[src/rtl/id_ex_stage.sv]
// ID/EX pipeline register with load-use hazard detection and a halt drain FSM.
// Once a halt reaches EX, the stage bubbles until the core is reset.
module id_ex_stage #(
   parameter int XLEN         = 32,
   parameter int DRAIN_CYCLES = 3
) (
   input  logic            clk,
   input  logic            rst_n,
   input  logic            id_valid,
   input  logic            MemRead,
   input  logic            MemtoReg,
   input  logic            MemWrite,
   input  logic            ALUSrc,
   input  logic            RegWrite,
   input  logic            Branch,
   input  logic            jal,
   input  logic            jalr,
   input  logic            auipc,
   input  logic            halt,
   input  logic [1:0]      ALUOp,
   input  logic [XLEN-1:0] id_pc,
   input  logic [XLEN-1:0] id_rs1_data,
   input  logic [XLEN-1:0] id_rs2_data,
   input  logic [XLEN-1:0] id_imm,
   input  logic [4:0]      id_rs1,
   input  logic [4:0]      id_rs2,
   input  logic [4:0]      id_rd,
   input  logic [3:0]      id_funct,
   input  logic            stall,
   input  logic            flush,
   output logic            ex_valid,
   output logic            ex_MemRead,
   output logic            ex_MemtoReg,
   output logic            ex_MemWrite,
   output logic            ex_ALUSrc,
   output logic            ex_RegWrite,
   output logic            ex_Branch,
   output logic            ex_jal,
   output logic            ex_jalr,
   output logic            ex_auipc,
   output logic            ex_halt,
   output logic [1:0]      ex_ALUOp,
   output logic [XLEN-1:0] ex_pc,
   output logic [XLEN-1:0] ex_rs1_data,
   output logic [XLEN-1:0] ex_rs2_data,
   output logic [XLEN-1:0] ex_imm,
   output logic [4:0]      ex_rs1,
   output logic [4:0]      ex_rs2,
   output logic [4:0]      ex_rd,
   output logic [3:0]      ex_funct,
   output logic            load_use,
   output logic            halted
);

   localparam int CW = (DRAIN_CYCLES > 1) ? $clog2(DRAIN_CYCLES) : 1;

   typedef enum logic [1:0] {RUN, DRAIN, HALTED} state_t;

   typedef struct packed {
      logic            valid;
      logic            memRead;
      logic            memtoReg;
      logic            memWrite;
      logic            aluSrc;
      logic            regWrite;
      logic            branch;
      logic            jal;
      logic            jalr;
      logic            auipc;
      logic            halt;
      logic [1:0]      aluOp;
      logic [XLEN-1:0] pc;
      logic [XLEN-1:0] rs1Data;
      logic [XLEN-1:0] rs2Data;
      logic [XLEN-1:0] imm;
      logic [4:0]      rs1;
      logic [4:0]      rs2;
      logic [4:0]      rd;
      logic [3:0]      funct;
   } exReg_t;

   exReg_t         r_ex;
   exReg_t         w_idBundle;
   state_t         r_state;
   state_t         w_nextState;
   logic [CW-1:0]  r_drainCnt;
   logic [CW-1:0]  w_nextCnt;
   logic           w_load;

   assign w_idBundle = '{valid: 1'b1, memRead: MemRead, memtoReg: MemtoReg,
                         memWrite: MemWrite, aluSrc: ALUSrc, regWrite: RegWrite,
                         branch: Branch, jal: jal, jalr: jalr, auipc: auipc,
                         halt: halt, aluOp: ALUOp, pc: id_pc, rs1Data: id_rs1_data,
                         rs2Data: id_rs2_data, imm: id_imm, rs1: id_rs1,
                         rs2: id_rs2, rd: id_rd, funct: id_funct};

   assign load_use = id_valid & r_ex.valid & r_ex.memRead & (r_ex.rd != 5'd0) &
                     ((r_ex.rd == id_rs1) | (r_ex.rd == id_rs2));

   // Anything that is not a clean load becomes a bubble, so X on ID never reaches EX.
   assign w_load = id_valid & ~load_use & (r_state == RUN) & ~stall & ~flush;

   always_ff @(posedge clk or negedge rst_n) begin
      if (!rst_n)
         r_ex <= '0;
      else if (flush)
         r_ex <= '0;
      else if (stall)
         r_ex <= r_ex;
      else if (w_load)
         r_ex <= w_idBundle;
      else
         r_ex <= '0;
   end

   always_ff @(posedge clk or negedge rst_n) begin
      if (!rst_n) begin
         r_state    <= RUN;
         r_drainCnt <= '0;
      end else begin
         r_state    <= w_nextState;
         r_drainCnt <= w_nextCnt;
      end
   end

   // The drain ignores stall and flush: the halt is already committed once in EX.
   always_comb begin
      w_nextState = r_state;
      w_nextCnt   = r_drainCnt;
      case (r_state)
         RUN: begin
            if (w_load && halt) begin
               w_nextState = DRAIN;
               w_nextCnt   = CW'(DRAIN_CYCLES - 1);
            end
         end
         DRAIN: begin
            if (r_drainCnt <= CW'(1)) begin
               w_nextState = HALTED;
               w_nextCnt   = '0;
            end else begin
               w_nextCnt = r_drainCnt - CW'(1);
            end
         end
         HALTED: w_nextState = HALTED;
         default: w_nextState = RUN;
      endcase
   end

   assign halted      = (r_state == HALTED);
   assign ex_valid    = r_ex.valid;
   assign ex_MemRead  = r_ex.memRead;
   assign ex_MemtoReg = r_ex.memtoReg;
   assign ex_MemWrite = r_ex.memWrite;
   assign ex_ALUSrc   = r_ex.aluSrc;
   assign ex_RegWrite = r_ex.regWrite;
   assign ex_Branch   = r_ex.branch;
   assign ex_jal      = r_ex.jal;
   assign ex_jalr     = r_ex.jalr;
   assign ex_auipc    = r_ex.auipc;
   assign ex_halt     = r_ex.halt;
   assign ex_ALUOp    = r_ex.aluOp;
   assign ex_pc       = r_ex.pc;
   assign ex_rs1_data = r_ex.rs1Data;
   assign ex_rs2_data = r_ex.rs2Data;
   assign ex_imm      = r_ex.imm;
   assign ex_rs1      = r_ex.rs1;
   assign ex_rs2      = r_ex.rs2;
   assign ex_rd       = r_ex.rd;
   assign ex_funct    = r_ex.funct;

endmodule

[config.mk]
export PLATFORM = asap7
export DESIGN_NAME = id_ex_stage
export DESIGN_NICKNAME = d
export VERILOG_FILES = /design/src/rtl/id_ex_stage.sv
export SDC_FILE = /design/constraint.sdc
export NUM_CORES = 1
export LEC_CHECK = 0
export BUFFER_PORTS_ARGS = -buffer_cell BUFx2_ASAP7_75t_R
export CAP_MARGIN = 10
export CORE_UTILIZATION = 49
export CORNER = BC
export DETAILED_ROUTE_END_ITERATION = 12
export HOLD_SLACK_MARGIN = 15.0
export PLACE_DENSITY = 0.81
export SYNTH_ARGS = -nofsm -noshare
export SYNTH_HDL_FRONTEND = slang
export SYNTH_SLANG_ARGS = --single-unit
[constraint.sdc]
# times in ps, capacitances in fF
create_clock -name clk -period 200 [get_ports clk]
set_input_delay 0 -clock clk [delete_from_list [all_inputs] [get_ports clk]]
set_output_delay 0 -clock clk [all_outputs]
set_load 1 [all_outputs]
[asap7_excerpts/config.mk]
# Some lines of asap7/config.mk
# The design's config.mk overrides what is set with ?=.
export DONT_USE_CELLS          = *x1p*_ASAP7* *xp*_ASAP7*
export DONT_USE_CELLS          += SDF* ICG*
export IO_PLACER_H             ?= M4
export IO_PLACER_V             ?= M5
export PLACE_DENSITY ?= 0.60
export MIN_ROUTING_LAYER       ?= M2
export MIN_CLK_ROUTING_LAYER   ?= M4
export MAX_ROUTING_LAYER       ?= M7
[asap7_excerpts/tech.lef]
# Some lines of asap7/lef/asap7_tech_1x_201209.lef
LAYER M1
  TYPE ROUTING ;
  DIRECTION VERTICAL ;
  PITCH 0.036 ;
  WIDTH 0.018 ;
END M1
LAYER M2
  TYPE ROUTING ;
  DIRECTION HORIZONTAL ;
  WIDTH 0.018 ;
  PITCH 0.045 0.036 ;
END M2
LAYER M3
  TYPE ROUTING ;
  DIRECTION VERTICAL ;
  PITCH 0.036 ;
  WIDTH 0.018 ;
END M3
LAYER M4
  TYPE ROUTING ;
  DIRECTION HORIZONTAL ;
  PITCH 0.048 ;
  WIDTH 0.024 ;
END M4
LAYER M5
  TYPE ROUTING ;
  DIRECTION VERTICAL ;
  PITCH 0.048 ;
  WIDTH 0.024 ;
END M5
LAYER M6
  TYPE ROUTING ;
  DIRECTION HORIZONTAL ;
  PITCH 0.064 ;
  WIDTH 0.032 ;
END M6
LAYER M7
  TYPE ROUTING ;
  DIRECTION VERTICAL ;
  PITCH 0.064 ;
  WIDTH 0.032 ;
  TYPE ROUTING ;
  DIRECTION VERTICAL ;
END M7
# Some lines of asap7/lef/asap7sc7p5t_28_R_1x_220121a.lef
SITE asap7sc7p5t
  CLASS CORE ;
  SIZE 0.054 BY 0.270 ;
END asap7sc7p5t
[asap7_excerpts/setRC.tcl]
# Some lines of asap7/setRC.tcl
# kohm/um and fF/um, for estimates until the routed wires are extracted.
set_layer_rc -layer M2 -resistance 4.62311E-02 -capacitance 1.84542E-01
set_layer_rc -layer M3 -resistance 3.63251E-02 -capacitance 1.53955E-01
set_layer_rc -layer M4 -resistance 2.03083E-02 -capacitance 1.89434E-01
set_layer_rc -layer M5 -resistance 1.93005E-02 -capacitance 1.71593E-01
set_layer_rc -layer M6 -resistance 1.18619E-02 -capacitance 1.76146E-01
set_layer_rc -layer M7 -resistance 1.25311E-02 -capacitance 1.47030E-01
set_wire_rc -signal -resistance 3.23151E-02 -capacitance 1.73323E-01
set_wire_rc -clock -resistance 5.13971E-02 -capacitance 1.44549E-01
[asap7_excerpts/cells.lib]
/* Excerpt of the cell library that the flow read, with its values unchanged. Cells: for some kinds
   of gate, the type with the most total area after synthesis of the first run. Some cells of the
   worst setup path after layout of the first run are included. Delay tables are given for some arcs
   of that path. Further tables are examples, with their first few index points only. All files have
   the units and conditions of the first. Everything else is left out. */
/* asap7/lib/NLDM/asap7sc7p5t_AO_RVT_FF_nldm_211120.lib.gz */
library (asap7sc7p5t_AO_RVT_FF_nldm_211120) {
  delay_model : table_lookup;
  capacitive_load_unit (1,ff);
  leakage_power_unit : "1pW";
  time_unit : "1ps";
  voltage_unit : "1V";
  nom_temperature : 0;
  nom_voltage : 0.77;
  operating_conditions (PVT_0P77V_0C) {
    process : 1;
    temperature : 0;
    voltage : 0.77;
  }
  power_lut_template (power_template_7x7_x1) {
    variable_1 : input_transition_time;
    variable_2 : total_output_net_capacitance;
  }
  cell (AO32x1_ASAP7_75t_R) {
    area : 0.11664;
    leakage_power () {
      value : 81.0493;
    }
    pin (Y) {
      direction : output;
      function : "(A1 * A2 * A3) + (B1 * B2)";
      internal_power () {
        related_pin : "B2";
        when : "(!A1 * !A2 * !A3 * B1)";
        rise_power (power_template_7x7_x1) {
          index_1 ("5, 10, 20");
          index_2 ("0.72, 1.44");
          values ( \
            "0.130127, 0.134861", \
            "0.126424, 0.130827", \
            "0.122802, 0.124407" \
          );
        }
      }
    }
    pin (A1) {
      direction : input;
      capacitance : 0.555933;
    }
    pin (A2) {
      direction : input;
      capacitance : 0.469737;
    }
    pin (A3) {
      direction : input;
      capacitance : 0.517448;
    }
    pin (B1) {
      direction : input;
      capacitance : 0.485909;
    }
    pin (B2) {
      direction : input;
      capacitance : 0.443089;
    }
  }
}
/* asap7/lib/NLDM/asap7sc7p5t_INVBUF_RVT_FF_nldm_220122.lib.gz */
library (asap7sc7p5t_INVBUF_RVT_FF_nldm_211120) {
  lu_table_template (delay_template_7x7_x1) {
    variable_1 : input_net_transition;
    variable_2 : total_output_net_capacitance;
  }
  cell (BUFx6f_ASAP7_75t_R) {
    area : 0.1458;
    leakage_power () {
      value : 260.93;
    }
    pin (Y) {
      direction : output;
      function : "A";
      timing () {
        related_pin : "A";
        timing_sense : positive_unate;
        timing_type : combinational;
        cell_fall (delay_template_7x7_x1) {
          index_1 ("5, 10, 20, 40, 80, 160, 320");
          index_2 ("2.88, 5.76, 11.52, 23.04, 46.08, 92.16, 184.32");
          values ( \
            "11.6621, 13.293, 16.0337, 20.8956, 30.1405, 48.369, 84.7359", \
            "13.3651, 14.9841, 17.745, 22.5971, 31.841, 50.0699, 86.4332", \
            "16.4406, 18.0847, 20.795, 25.6444, 34.9128, 53.1437, 89.5148", \
            "20.8547, 22.59, 25.426, 30.38, 39.6808, 57.9089, 94.2168", \
            "27.0463, 28.9333, 31.9833, 37.1106, 46.4456, 64.7215, 101.006", \
            "35.7222, 37.8226, 41.1084, 46.4533, 55.8543, 74.0139, 110.301", \
            "48.2373, 50.5824, 54.2681, 60.1279, 69.7688, 87.9994, 124.265" \
          );
        }
      }
    }
    pin (A) {
      direction : input;
      capacitance : 1.33316;
    }
  }
  cell (INVx1_ASAP7_75t_R) {
    area : 0.04374;
    leakage_power () {
      value : 32.6162;
    }
    pin (Y) {
      direction : output;
      function : "!A";
    }
    pin (A) {
      direction : input;
      capacitance : 0.683716;
    }
  }
}
/* asap7/lib/NLDM/asap7sc7p5t_SEQ_RVT_FF_nldm_220123.lib */
library (asap7sc7p5t_SEQ_RVT_FF_nldm_220123) {
  lu_table_template (delay_template_7x7) {
    variable_1 : input_net_transition;
    variable_2 : total_output_net_capacitance;
  }
  power_lut_template (passive_power_template_7x1) {
    variable_1 : input_transition_time;
  }
  cell (DFFASRHQNx1_ASAP7_75t_R) {
    area : 0.37908;
    leakage_power () {
      value : 190.671;
    }
    pin (QN) {
      direction : output;
      function : "IQN";
      timing () {
        related_pin : "CLK";
        timing_sense : non_unate;
        timing_type : rising_edge;
        cell_rise (delay_template_7x7) {
          index_1 ("5, 10, 20, 40, 80, 160, 320");
          index_2 ("0.72, 1.44, 2.88, 5.76, 11.52, 23.04, 46.08");
          values ( \
            "36.9439, 40.4758, 46.3054, 55.9834, 72.4464, 103.23, 163.707", \
            "38.459, 42.001, 47.8334, 57.5094, 74.0094, 104.727, 165.441", \
            "41.1668, 44.7092, 50.5411, 60.2201, 76.7139, 107.432, 168.159", \
            "45.1073, 48.6359, 54.4694, 64.1477, 80.6348, 111.372, 172.001", \
            "50.24, 53.786, 59.6159, 69.2883, 85.7843, 116.456, 177.253", \
            "56.9003, 60.432, 66.263, 75.9417, 92.3965, 123.158, 183.723", \
            "64.9872, 68.507, 74.3301, 83.9773, 100.474, 131.281, 191.669" \
          );
        }
      }
    }
    pin (CLK) {
      direction : input;
      capacitance : 0.503152;
      internal_power () {
        when : "(!D * !RESETN * !SETN * !QN)";
        rise_power (passive_power_template_7x1) {
          index_1 ("5, 10");
          values ( \
            "0.3345, 0.32966" \
          );
        }
      }
    }
    pin (D) {
      direction : input;
      capacitance : 0.623429;
    }
    pin (RESETN) {
      direction : input;
      capacitance : 0.802909;
    }
    pin (SETN) {
      direction : input;
      capacitance : 1.16446;
    }
    ff (IQN,IQNN) {
      clear : "!SETN";
      clocked_on : "CLK";
      next_state : "!D";
      preset : "!RESETN";
    }
  }
}
# ---- Use of the excerpt's cells after synthesis of the first run
# cell_type n area_um2
set synth_cell_usage {}
lappend synth_cell_usage {DFFASRHQNx1 164 62.169}
lappend synth_cell_usage {AO32x1 160 18.662}
lappend synth_cell_usage {INVx1 168 7.348}
lappend synth_cell_usage {BUFx6f 18 2.624}
lappend synth_cell_usage {{types not in the excerpt (15)} 63 5.949}
lappend synth_cell_usage {{all cells} 573 96.753}

# ---- Slew, load and delay along the final worst setup path of the first run
# Loads are pin plus wire capacitance. Wire resistance can move a delay away from a plain table lookup.
dict set report layout_path_start {
  kind {reg2reg}
  launch_clock_arrival_ps 62.9
}
# cell_type pins edge_in_out input_wire_delay_ps in_slew_ps fanout load_fF cell_delay_ps t_out_ps
set layout_arcs {}
lappend layout_arcs {DFFASRHQNx1 {CLK -> QN} {rise -> rise} 0.0 14.4 4 4.30 53.6 116.5}
lappend layout_arcs {XNOR2x2 {B -> Y} {rise -> fall} 0.4 36.9 1 0.98 29.1 145.9}
lappend layout_arcs {OR5x1 {C -> Y} {fall -> fall} 0.1 7.7 1 0.72 30.2 176.2}
lappend layout_arcs {AO21x2 {A1 -> Y} {fall -> fall} 0.1 11.1 3 4.24 23.5 199.8}
lappend layout_arcs {BUFx3 {A -> Y} {fall -> fall} 0.2 15.7 2 3.85 17.9 217.8}
lappend layout_arcs {BUFx6f {A -> Y} {fall -> fall} 0.2 10.3 5 13.55 18.2 236.2}
lappend layout_arcs {BUFx12f {A -> Y} {fall -> fall} 1.0 16.1 29 20.15 16.6 253.8}
lappend layout_arcs {AO32x1 {A2 -> Y} {fall -> fall} 7.8 28.5 1 1.92 29.1 290.7}
dict set report layout_capture {
  t_arrival_ps 291.0
  required_ps 255.7
  slack_ps -35.3
}

==> results of run 1 <==
-- worst max-delay path, stage by stage (launching register included) --
cell         delay (ps)
DFFASRHQNx1          54
XNOR2x2              29
OR5x1                30
AO21x2               23
BUFx3                18
BUFx6f               18
BUFx12f              17
AO32x1               29
-- registers in the layout (all words and copies together), names as in the netlist --
name and count:
ex_rs2 5, ex_pc 32, ex_RegWrite 1, ex_jalr 1, ex_rd 5, ex_rs2_data 32, ex_halt 1, ex_ALUOp 2
ex_ALUSrc 1, ex_MemRead 1, ex_funct 4, ex_Branch 1, r_state 2, ex_auipc 1, ex_valid 1, ex_rs1_data 32
ex_imm 32, ex_rs1 5, r_drainCnt 2, ex_MemtoReg 1, ex_MemWrite 1, ex_jal 1
-- final cells by class --
class	instances	area, um^2	share of cell area [%]
Timing Repair Buffer	879	66.37	38.26
Sequential cell	164	62.17	35.84
Multi-Input combinational cell	188	22.26	12.83
Inverter	168	7.377	4.253
Tie cell	164	7.173	4.135
Clock buffer	20	3.791	2.185
Tap cell	102	2.974	1.715
Clock inverter	12	1.356	0.7816
-- placed cells by master (no fill, tap or decap), drive strengths merged --
| master | count |
|---|---|
| OR4 | 1 |
| AND3 | 2 |
| AND5 | 2 |
| OR2 | 1 |
| OR3 | 1 |
| OR5 | 2 |
| CKINVDC | 1 |
| DFFASRHQN | 164 |
| AO22 | 1 |
| BUF | 899 |
| NAND2 | 1 |
| AO32 | 160 |
| AND2 | 3 |
| TIEHI | 164 |
| INV | 179 |
| XNOR2 | 10 |
| AOI22 | 1 |
| AO21 | 3 |
-- how the worst max path moves through the flow --
stage | depth (start not counted) | endpoint | startpoint | slack, ps
final | 7 | ex_pc[28]$_DFFE_PN0P_ | ex_rd[1]$_DFFE_PN0P_ | -35
after global routing | 6 | load_use | ex_rd[2]$_DFFE_PN0P_ | -35
after CTS | 6 | load_use | ex_rd[1]$_DFFE_PN0P_ | -29
after detailed placement | 5 | ex_pc[25]$_DFFE_PN0P_ | ex_rd[2]$_DFFE_PN0P_ | -0.6
after global placement | 5 | ex_pc[28]$_DFFE_PN0P_ | ex_rd[2]$_DFFE_PN0P_ | 0.5
after floorplan | 6 | ex_ALUOp[0]$_DFFE_PN0P_ | ex_rd[2]$_DFFE_PN0P_ | 12
-- what timing repair did --
action	in CTS	in global routing
hold buffers	237	286
setup endpoints to repair	62	164
endpoints found under the hold margin	327	163
gates cloned	2	0
setup buffers	6	0
pin swaps	8	8
gates resized for setup	21	3
-- metal layers --
metal  vias to the layer above  track usage [%]  part of all wire [%]
M7                           -                0                 0.092
M6                           2                0                 0.046
M5                           2            5.478                   6.1
M4                         297            6.790                    19
M3                        1867            29.40                    51
M2                        5888            29.50                    24
M1                        3867                -                     -
-- logic make-up after synthesis --
| logic type | synth area share, % |
|---|---|
| AOI/OAI and AO/OA | 19.86 |
| xor gates and xnor gates | 1.658 |
| buffers and inverters | 12.87 |
| DFF | 64.26 |
| other | 0.04521 |
| and+or+nand+nor | 1.311 |
-- per-stage QoR --
stage / instances / setup TNS [ps] / hold WS, ps
floorplan: 736 / 0 / -16.90
global placement: 1134 / 0 / 9.184
detailed placement: 1134 / -1.665 / 8.562
CTS: 1411 / -2515 / -48.71
global route: 1697 / -3897 / -26.69
finish: 1697 / -3681 / -25.69
-- power by group --
| part | internal [W] | total (W) | leakage, nW | switching, W |
|---|---|---|---|---|
| clock network | 0.000564 | 0.00110 | 4.45 | 0.000535 |
| logic | 0.000416 | 0.000770 | 64.9 | 0.000354 |
| registers | 0.000888 | 0.000937 | 16.7 | 0.0000486 |
==> metrics, run 1 <==
reg2reg setup slack -35 ps; CP Data Arrival Time 291 ps; WL M2 1029 um; ys async rst share between 90% and 100%; max cap viols 0; Commonest cells post-synth INVx1 (168), DFFASRHQNx1 (164), AO32x1 (160); setup violators final between 150 and 200; vias in the first global route 8884; Pwr Total roughly 0.0028 W; H-tree lvl count 4; Yosys warning count 1; Placeable Area 192.6 um^2; Static Leak between 80 and 90 nW; Setup CP Type reg2reg; Distinct cells, synth 19; WHS Path Cells 4; WL M4 between 800 and 900 um; fin crit period between 200 and 250 ps; fraction of layout cells with a size suffix above 1 about three fifths; routed vias ~12000; #FFs+latches synth 164; Post-Place Worst Slack -0.5956 ps; final hold viol count around 110; R2R Path End ex_pc[28]$_DFFE_PN0P_; routed length on M3 around 2200 um; gr ovfl total 0; vias per std cell roughly 7.0; # diodes 0; CTS Root Cell BUFx4; top-count cell post-synth INVx1; RSZ-0062 raised after global routing true; fin nets about 1700; Synth area leaders DFFASRHQNx1 (64%), AO32x1 (19%), INVx1 (7.6%); Cells after Synth ~570; Syn Std Cell Area roughly 97 um^2; top_reg_cell synth DFFASRHQNx1; setup ws final -35.31 ps; # rows slightly above 50; Initial Utilization 50.24%; Final Slew Violations 0; P&R area growth vs syn 79.29%; TritonCTS clock tree built; # IOs 326; drt total wl between 4000 and 5000 um; Endpoint, Worst Hold ex_imm[5]$_DFFE_PN0P_; Final Wtd Congestion ~0.58; maximum vdd drop 8.382 mV; Post-DRT Antenna Nets 0; clk slew on worst S/H paths between 15 and 20 ps; syn avg cell area 0.1689 um^2; failing checks hold timing, setup timing; R2R cell count 7; Cell Area, Placed 128.3 um^2; FF-to-FF Start ex_rd[1]$_DFFE_PN0P_; Yosys top cell area share 64.26%; pwr dens between 15000 and 20000 nW/um^2; period utilization 117.7%; CTS max path bufs 2; die height 16.05 um; Fin Clk Skew 4.462 ps; all-layer global routing usage around 14%; die width 16.05 um; # clock sinks approximately 160; CP endpoint kind register; Final Hold Slack -25.69 ps; Layout fillers about 500; CP Launch Type register; full die area between 200 and 300 um^2; Pre-antenna DRT Iters 6; initial DRC count approximately 440; DRC errors left 0; Seq/Total Area, Yosys between 60% and 70%; maximum clock frequency between 4 and 5 GHz; HPWL Detailed 1905 um; Final Instance Area roughly 170 um^2; Worst-Skew Late Latency 63 ps; first-pass GRT wire length around 4800 um; Worst slew margin a little over two thirds; Worst Hold Class in2reg; Worst Path Max Fanout 29; largest net degree at the start of global routing 64; Critical Path RT between 200 and 300 ps; hold_sp id_imm[5]; outcome complete, but fails checks; Worst-Margin Slew between 90 and 100 ps; cell accounting for the most synthesized area DFFASRHQNx1; Wirelength per Cell 2.562 um; Buffers on Ports between 300 and 400; Num CTS Buffers 17; Layout Utilization 90.07%
Note: power is estimated with default switching activity, not from simulation.
==> run 2, diff against run 1 <==
==> constraint.sdc (replaced) <==
# times in ps, capacitances in fF
create_clock -name clk -period 200 [get_ports clk]
set_input_delay 30 -clock clk [delete_from_list [all_inputs] [get_ports clk]]
set_output_delay 30 -clock clk [all_outputs]
set_load 1 [all_outputs]
==> run 2 against run 1 <==
The flow finishes with violations (setup timing). Sequential power about the same. Critical endpoint is now ex_rs1[0]$_DFFE_PN0P_. Critical path type unchanged. Global-route usage down 0.39 points. Maximum frequency down 5.5%.
==> metrics, run 2 (synthesis results as in run 1) <==
gr ovfl total 0 (unchanged); busiest grt layer M3; period utilization 124.5% (+6.8 points); # clock sinks 164 (unchanged); vias in the first global route 8899 (+0.17%); # diodes 0 (unchanged); Fin Clk Skew 5.187 ps (+0.7254 ps); CTS Root Cell BUFx4; Layout fillers 501 (+1.0%); failing checks setup timing; outcome complete, but fails checks; placed cells 1134 (unchanged); setup ws final -49.00 ps (-13.69 ps); first-pass GRT wire length 4629 um (-3.0%); CP endpoint kind register; Pre-antenna DRT Iters 4 (-2); cell family with most CP delay buffers and inverters; all-layer global routing usage 14.05% (-0.39 points); slowest CP cell DFFASRHQNx1; non-filler instance count after layout 1684 (-0.77%); # rows 51 (unchanged); maximum vdd drop 9.572 mV (+14%); Initial Utilization 50.24% (unchanged); die width 16.05 um (unchanged); pwr dens 15660 nW/um^2 (-3.2%); max cap viols 0 (unchanged); RSZ-0062 raised after global routing true; commonest non-fill, non-tap cell in the layout BUFx2; Worst Path Max Fanout 8 (-72%); maximum clock frequency 4.016 GHz (-5.5%); TritonCTS clock tree built; initial DRC count 450 (+2.7%); M4 Resource Use GR 7.576% (+0.79 points); H-tree lvl count 4 (unchanged); Pwr Total 0.002756 W (-1.8%); Placeable Area 192.6 um^2 (unchanged); # IOs 326 (unchanged); HPWL Detailed 1893 um (-0.60%); CP Launch Type register; commonest non-fill, non-tap cells in the layout BUFx2 (815), INVx1 (167), DFFASRHQNx1 (164), TIEHIx1 (164), AO32x1 (160); Final Wtd Congestion 0.5794 (+0.10%); Buffers on Ports 325 (unchanged); drt total wl 4519 um (+4.0%); final hold viol count 0 (-100%); P&R area growth vs syn 81.92%; die height 16.05 um (unchanged); Post-DRT Antenna Nets 0 (unchanged); Static Leak 96.73 nW (+12%); fin crit period 249.0 ps (+13.69 ps); Wirelength per Cell 2.683 um (+4.8%); Worst Hold Class in2reg; Crit path buffers/inverters 5 (+2); GR Layer Usage M3 28.81% (-0.59 points); Final Instance Area 176.0 um^2 (+1.5%); clk slew on worst S/H paths 16 ps (about the same); Setup CP Type reg2reg; Critical Path RT 255 ps (about the same); M2 Use GR 27.55% (-1.9 points); routed vias 12040 (+0.99%); Worst-Margin Slew 120.8 ps (+25.03 ps); CTS max path bufs 2 (unchanged); fin nets 1734 (-0.69%); crit-path cells XNOR2x2 -> OR5x1 -> AO21x2 -> BUFx3 -> BUFx6f -> BUFx12f -> BUFx6f -> BUFx12f -> AO32x1; Worst slew margin 62.26% (-7.8 points); DRC errors left 0 (unchanged); vias per std cell 7.150 (+1.8%); CP max stage delay 53 ps (about the same); setup violators final 164 (+1.2%); Cell Area, Placed 128.6 um^2 (+0.18%); CP Data Arrival Time 304 ps (+13 ps); Worst-Skew Late Latency 63 ps (about the same); largest net degree at the start of global routing 79 (+23%); full die area 257.6 um^2 (unchanged); Final Slew Violations 0 (unchanged); fraction of layout cells with a size suffix above 1 57.90% (-0.28 points); Num CTS Buffers 17 (unchanged)
run 2: cell count changes in the layout (fill, tap and decap cells not counted), sizes merged:
cell,change
CKINVDC,-1
BUF,-12
run 2: final cells by class:
| class | instances | area, um^2 | area share (%) |
|---|---|---|---|
| repair buffers | 867 | 69.42 | 39.44 |
| flip-flops and latches | 164 | 62.17 | 35.32 |
| multi-input cells | 188 | 22.28 | 12.66 |
| inverters | 168 | 7.363 | 4.183 |
| tie cells | 164 | 7.173 | 4.076 |
| clock buffers | 20 | 3.689 | 2.096 |
| well taps | 102 | 2.974 | 1.690 |
| clock inverters | 11 | 0.9477 | 0.5384 |
run 2: stage by stage:
step / utilization [%] / TNS, ps / setup WS [ps] / hold slack [ps]
final: 91.39 / -5437 / -49.00 / 17.10
after CTS: 78.36 / -2662 / -47.19 / -18.99
after detailed placement: 66.77 / -759.6 / -11.67 / 44.46
after global routing: 91.39 / -5776 / -52.62 / 14.55
after global placement: 66.77 / -495.3 / -9.515 / 43.60
after floorplan: - / 0 / 3.044 / 13.10
run 2: path summary, 6_finish.rpt:
kind	start	end	slack, ps	cells past startpoint
min reg2reg	ex_rs1_data[30]$_DFFE_PN0P_	ex_rs1_data[30]$_DFFE_PN0P_	47	2
max	ex_rd[2]$_DFFE_PN0P_	ex_rs1[0]$_DFFE_PN0P_	-49	9
min	id_pc[12]	ex_pc[12]$_DFFE_PN0P_	17	5
max reg2reg	ex_rd[2]$_DFFE_PN0P_	ex_rs1[0]$_DFFE_PN0P_	-49	9
max in group asynchronous	rst_n	ex_pc[1]$_DFFE_PN0P_	120	5
min in group asynchronous	rst_n	ex_pc[10]$_DFFE_PN0P_	23	5
run 2: power by group:
part	internal, W	leakage, nW	switching (W)
clock	0.000540	4.15	0.000519
sequential	0.000889	16.7	0.0000511
combinational	0.000407	75.9	0.000351
total	0.00184	96.7	0.000920
run 2: worst register-to-register path, stage delays in order, from the launching register on:
cell	delay [ps]
DFFASRHQNx1	53
XNOR2x2	29
OR5x1	32
AO21x2	22
BUFx3	15
BUFx6f	16
BUFx12f	19
BUFx6f	17
BUFx12f	14
AO32x1	23
run 2: metal layers:
metal / wire length, um / up-vias
M7: 5 / -
M6: 0 / 2
M5: 351 / 2
M4: 805 / 334
M3: 2292 / 1890
M2: 1064 / 5971
M1: - / 3842
run 2: timing repair:
item,CTS,global route
gates resized for setup,11,67
cloned,0,18
pin swaps,3,139
endpoints found under the hold margin,201,163
hold buffers,234,256
setup buffers,2,9
setup endpoints to repair,161,162
==> run 3, diff against run 2 <==
Settings changed: RECOVER_POWER set to 100.
==> run 3 against run 2 <==
The flow still finishes with violations (setup timing). Count of clock-buffer cells in the layout unchanged. Maximum frequency increased by 0.36%. Hold slack got worse by 0.33 ps. Sequential power about the same. First-iteration DRC count increased by 2.4%. Clock power about the same. Cell area decreased by 0.17%. Combinational power about the same. Wire length decreased by 0.22%. Worst setup slack improved by 0.89 ps. Total power decreased by 0.13%.
==> metrics, run 3 (synthesis results as in run 1) <==
outcome complete, but fails checks; failing checks setup timing; Worst-Skew Late Latency 63 ps (about the same); Placeable Area 192.6 um^2 (unchanged); Final Wtd Congestion 0.5794 (unchanged); pwr dens 15660 nW/um^2 (about the same); Final Hold Slack 16.77 ps (-0.3260 ps); Initial Utilization 50.24% (unchanged); Worst Path Max Fanout 8 (unchanged); area of the multi-input gates 22.28 um^2 (unchanged); die height 16.05 um (unchanged); non-filler instance count after layout 1684 (unchanged); CTS Root Cell BUFx4; setup ws final -48.11 ps (+0.8866 ps); # rows 51 (unchanged); RSZ-0062 raised after global routing true; Fin Clk Skew 4.945 ps (-0.2418 ps); # clock sinks 164 (unchanged); WHS Path Cells 5 (unchanged); Worst-Margin Slew 116.3 ps (-4.508 ps); routed vias 11970 (-0.60%); CP Data Arrival Time 303 ps (about the same); R2R cell count 9 (unchanged); CTS max path bufs 2 (unchanged); commonest non-fill, non-tap cell in the layout BUFx2; H-tree lvl count 4 (unchanged); maximum clock frequency 4.030 GHz (+0.36%); Worst Hold Class in2reg; HPWL Detailed 1893 um (unchanged); Setup CP Type reg2reg; TritonCTS clock tree built; max cap viols 0 (unchanged); vias in the first global route 8899 (unchanged); commonest non-fill, non-tap cells in the layout BUFx2 (824), INVx1 (167), DFFASRHQNx1 (164), TIEHIx1 (164), AO32x1 (160); CP Launch Type register; maximum vdd drop 9.556 mV (-0.16%); first-pass GRT wire length 4629 um (unchanged); Pre-antenna DRT Iters 4 (unchanged); all-layer global routing usage 14.05% (unchanged); drt total wl 4509 um (-0.22%); Pwr Total 0.002752 W (-0.13%); # IOs 326 (unchanged); Post-DRT Antenna Nets 0 (unchanged); Buffers on Ports 325 (unchanged); setup violators final 164 (unchanged); Worst slew margin 63.67% (+1.4 points); Wirelength per Cell 2.678 um (-0.22%); Num CTS Buffers 17 (unchanged); Critical Path RT 255 ps (about the same); vias per std cell 7.107 (-0.60%); P&R area growth vs syn 81.60%; # diodes 0 (unchanged); final hold viol count 0 (unchanged); full die area 257.6 um^2 (unchanged); Final Slew Violations 0 (unchanged); fin crit period 248.1 ps (-0.8866 ps); gr ovfl total 0 (unchanged); largest net degree at the start of global routing 79 (unchanged); fin nets 1734 (unchanged); Static Leak 96.34 nW (-0.40%); placed cells 1134 (unchanged); DRC errors left 0 (unchanged); initial DRC count 461 (+2.4%); period utilization 124.1% (-0.44 points); die width 16.05 um (unchanged); clk slew on worst S/H paths 17 ps (about the same); fraction of layout cells with a size suffix above 1 57.90% (unchanged); Layout fillers 511 (+2.0%); Reg area 62.17 um^2 (unchanged); Layout Utilization 91.23% (-0.16 points); CP endpoint kind register
run 3: changes by cell type in the layout (fill, tap and decap cells not counted):
cell    previous run  this run
BUFx2            815       824
BUFx3             12         6
BUFx6f            18        15
run 3: layout make-up:
class                   count  area share, %
repair buffers            867          39.33
multi-input cells         188          12.68
flip-flops and latches    164          35.38
inverters                 168          4.191
clock buffers              20          2.099
tie cells                 164          4.083
clock inverters            11         0.5394
well taps                 102          1.693
run 3: worst paths after layout:
kind                                        startpoint                           to  slack, ps
setup reg to reg                  ex_rd[2]$_DFFE_PN0P_        ex_rs1[0]$_DFFE_PN0P_        -48
max in group asynchronous                        rst_n         ex_pc[1]$_DFFE_PN0P_        118
min in group asynchronous                        rst_n         ex_pc[9]$_DFFE_PN0P_         31
hold reg to reg            ex_rs1_data[30]$_DFFE_PN0P_  ex_rs1_data[30]$_DFFE_PN0P_         47
setup / recovery                  ex_rd[2]$_DFFE_PN0P_        ex_rs1[0]$_DFFE_PN0P_        -48
hold / removal                         id_rs2_data[19]  ex_rs2_data[19]$_DFFE_PN0P_         17
run 3: per-layer routing:
metal / global-route usage (%) / vias up / wire, um
M4: 7.576 / 332 / 779
M2: 27.55 / 5971 / 1086
M7: 0 / - / 5
M3: 28.81 / 1820 / 2290
M6: 0 / 2 / 0
M5: 5.321 / 2 / 347
M1: - / 3842 / -
run 3: what timing repair did:
action,CTS,global route
endpoints found under the hold margin,201,163
setup buffers,2,9
hold buffers,234,256
endpoints found under the setup margin,161,162
resized for setup,11,67
pin swaps,3,139
gates cloned,0,18
run 3: power breakdown:
group	leakage [nW]	total, W	switching [W]	internal (W)
Combinational	75.5	0.000755	0.000350	0.000405
Clock	4.15	0.00106	0.000518	0.000540
Sequential	16.7	0.000940	0.0000511	0.000889
run 3: per-stage QoR:
step           setup WS [ps]  TNS, ps  area (um^2)
2_1_floorplan          3.044        0        103.9
3_3_place_gp          -9.515   -495.3        128.6
3_5_place_dp          -11.67   -759.6        128.6
4_1_cts               -47.19    -2662        150.9
5_1_grt               -52.62    -5776        175.7
6_report              -48.11    -5250        175.7
run 3: worst max-delay path, stage by stage (launching register included):
cell         delay (ps)
DFFASRHQNx1          53
XNOR2x2              29
OR5x1                32
AO21x2               22
BUFx3                14
BUFx6f               16
BUFx12f              18
BUFx6f               15
BUFx12f              13
AO32x1               23
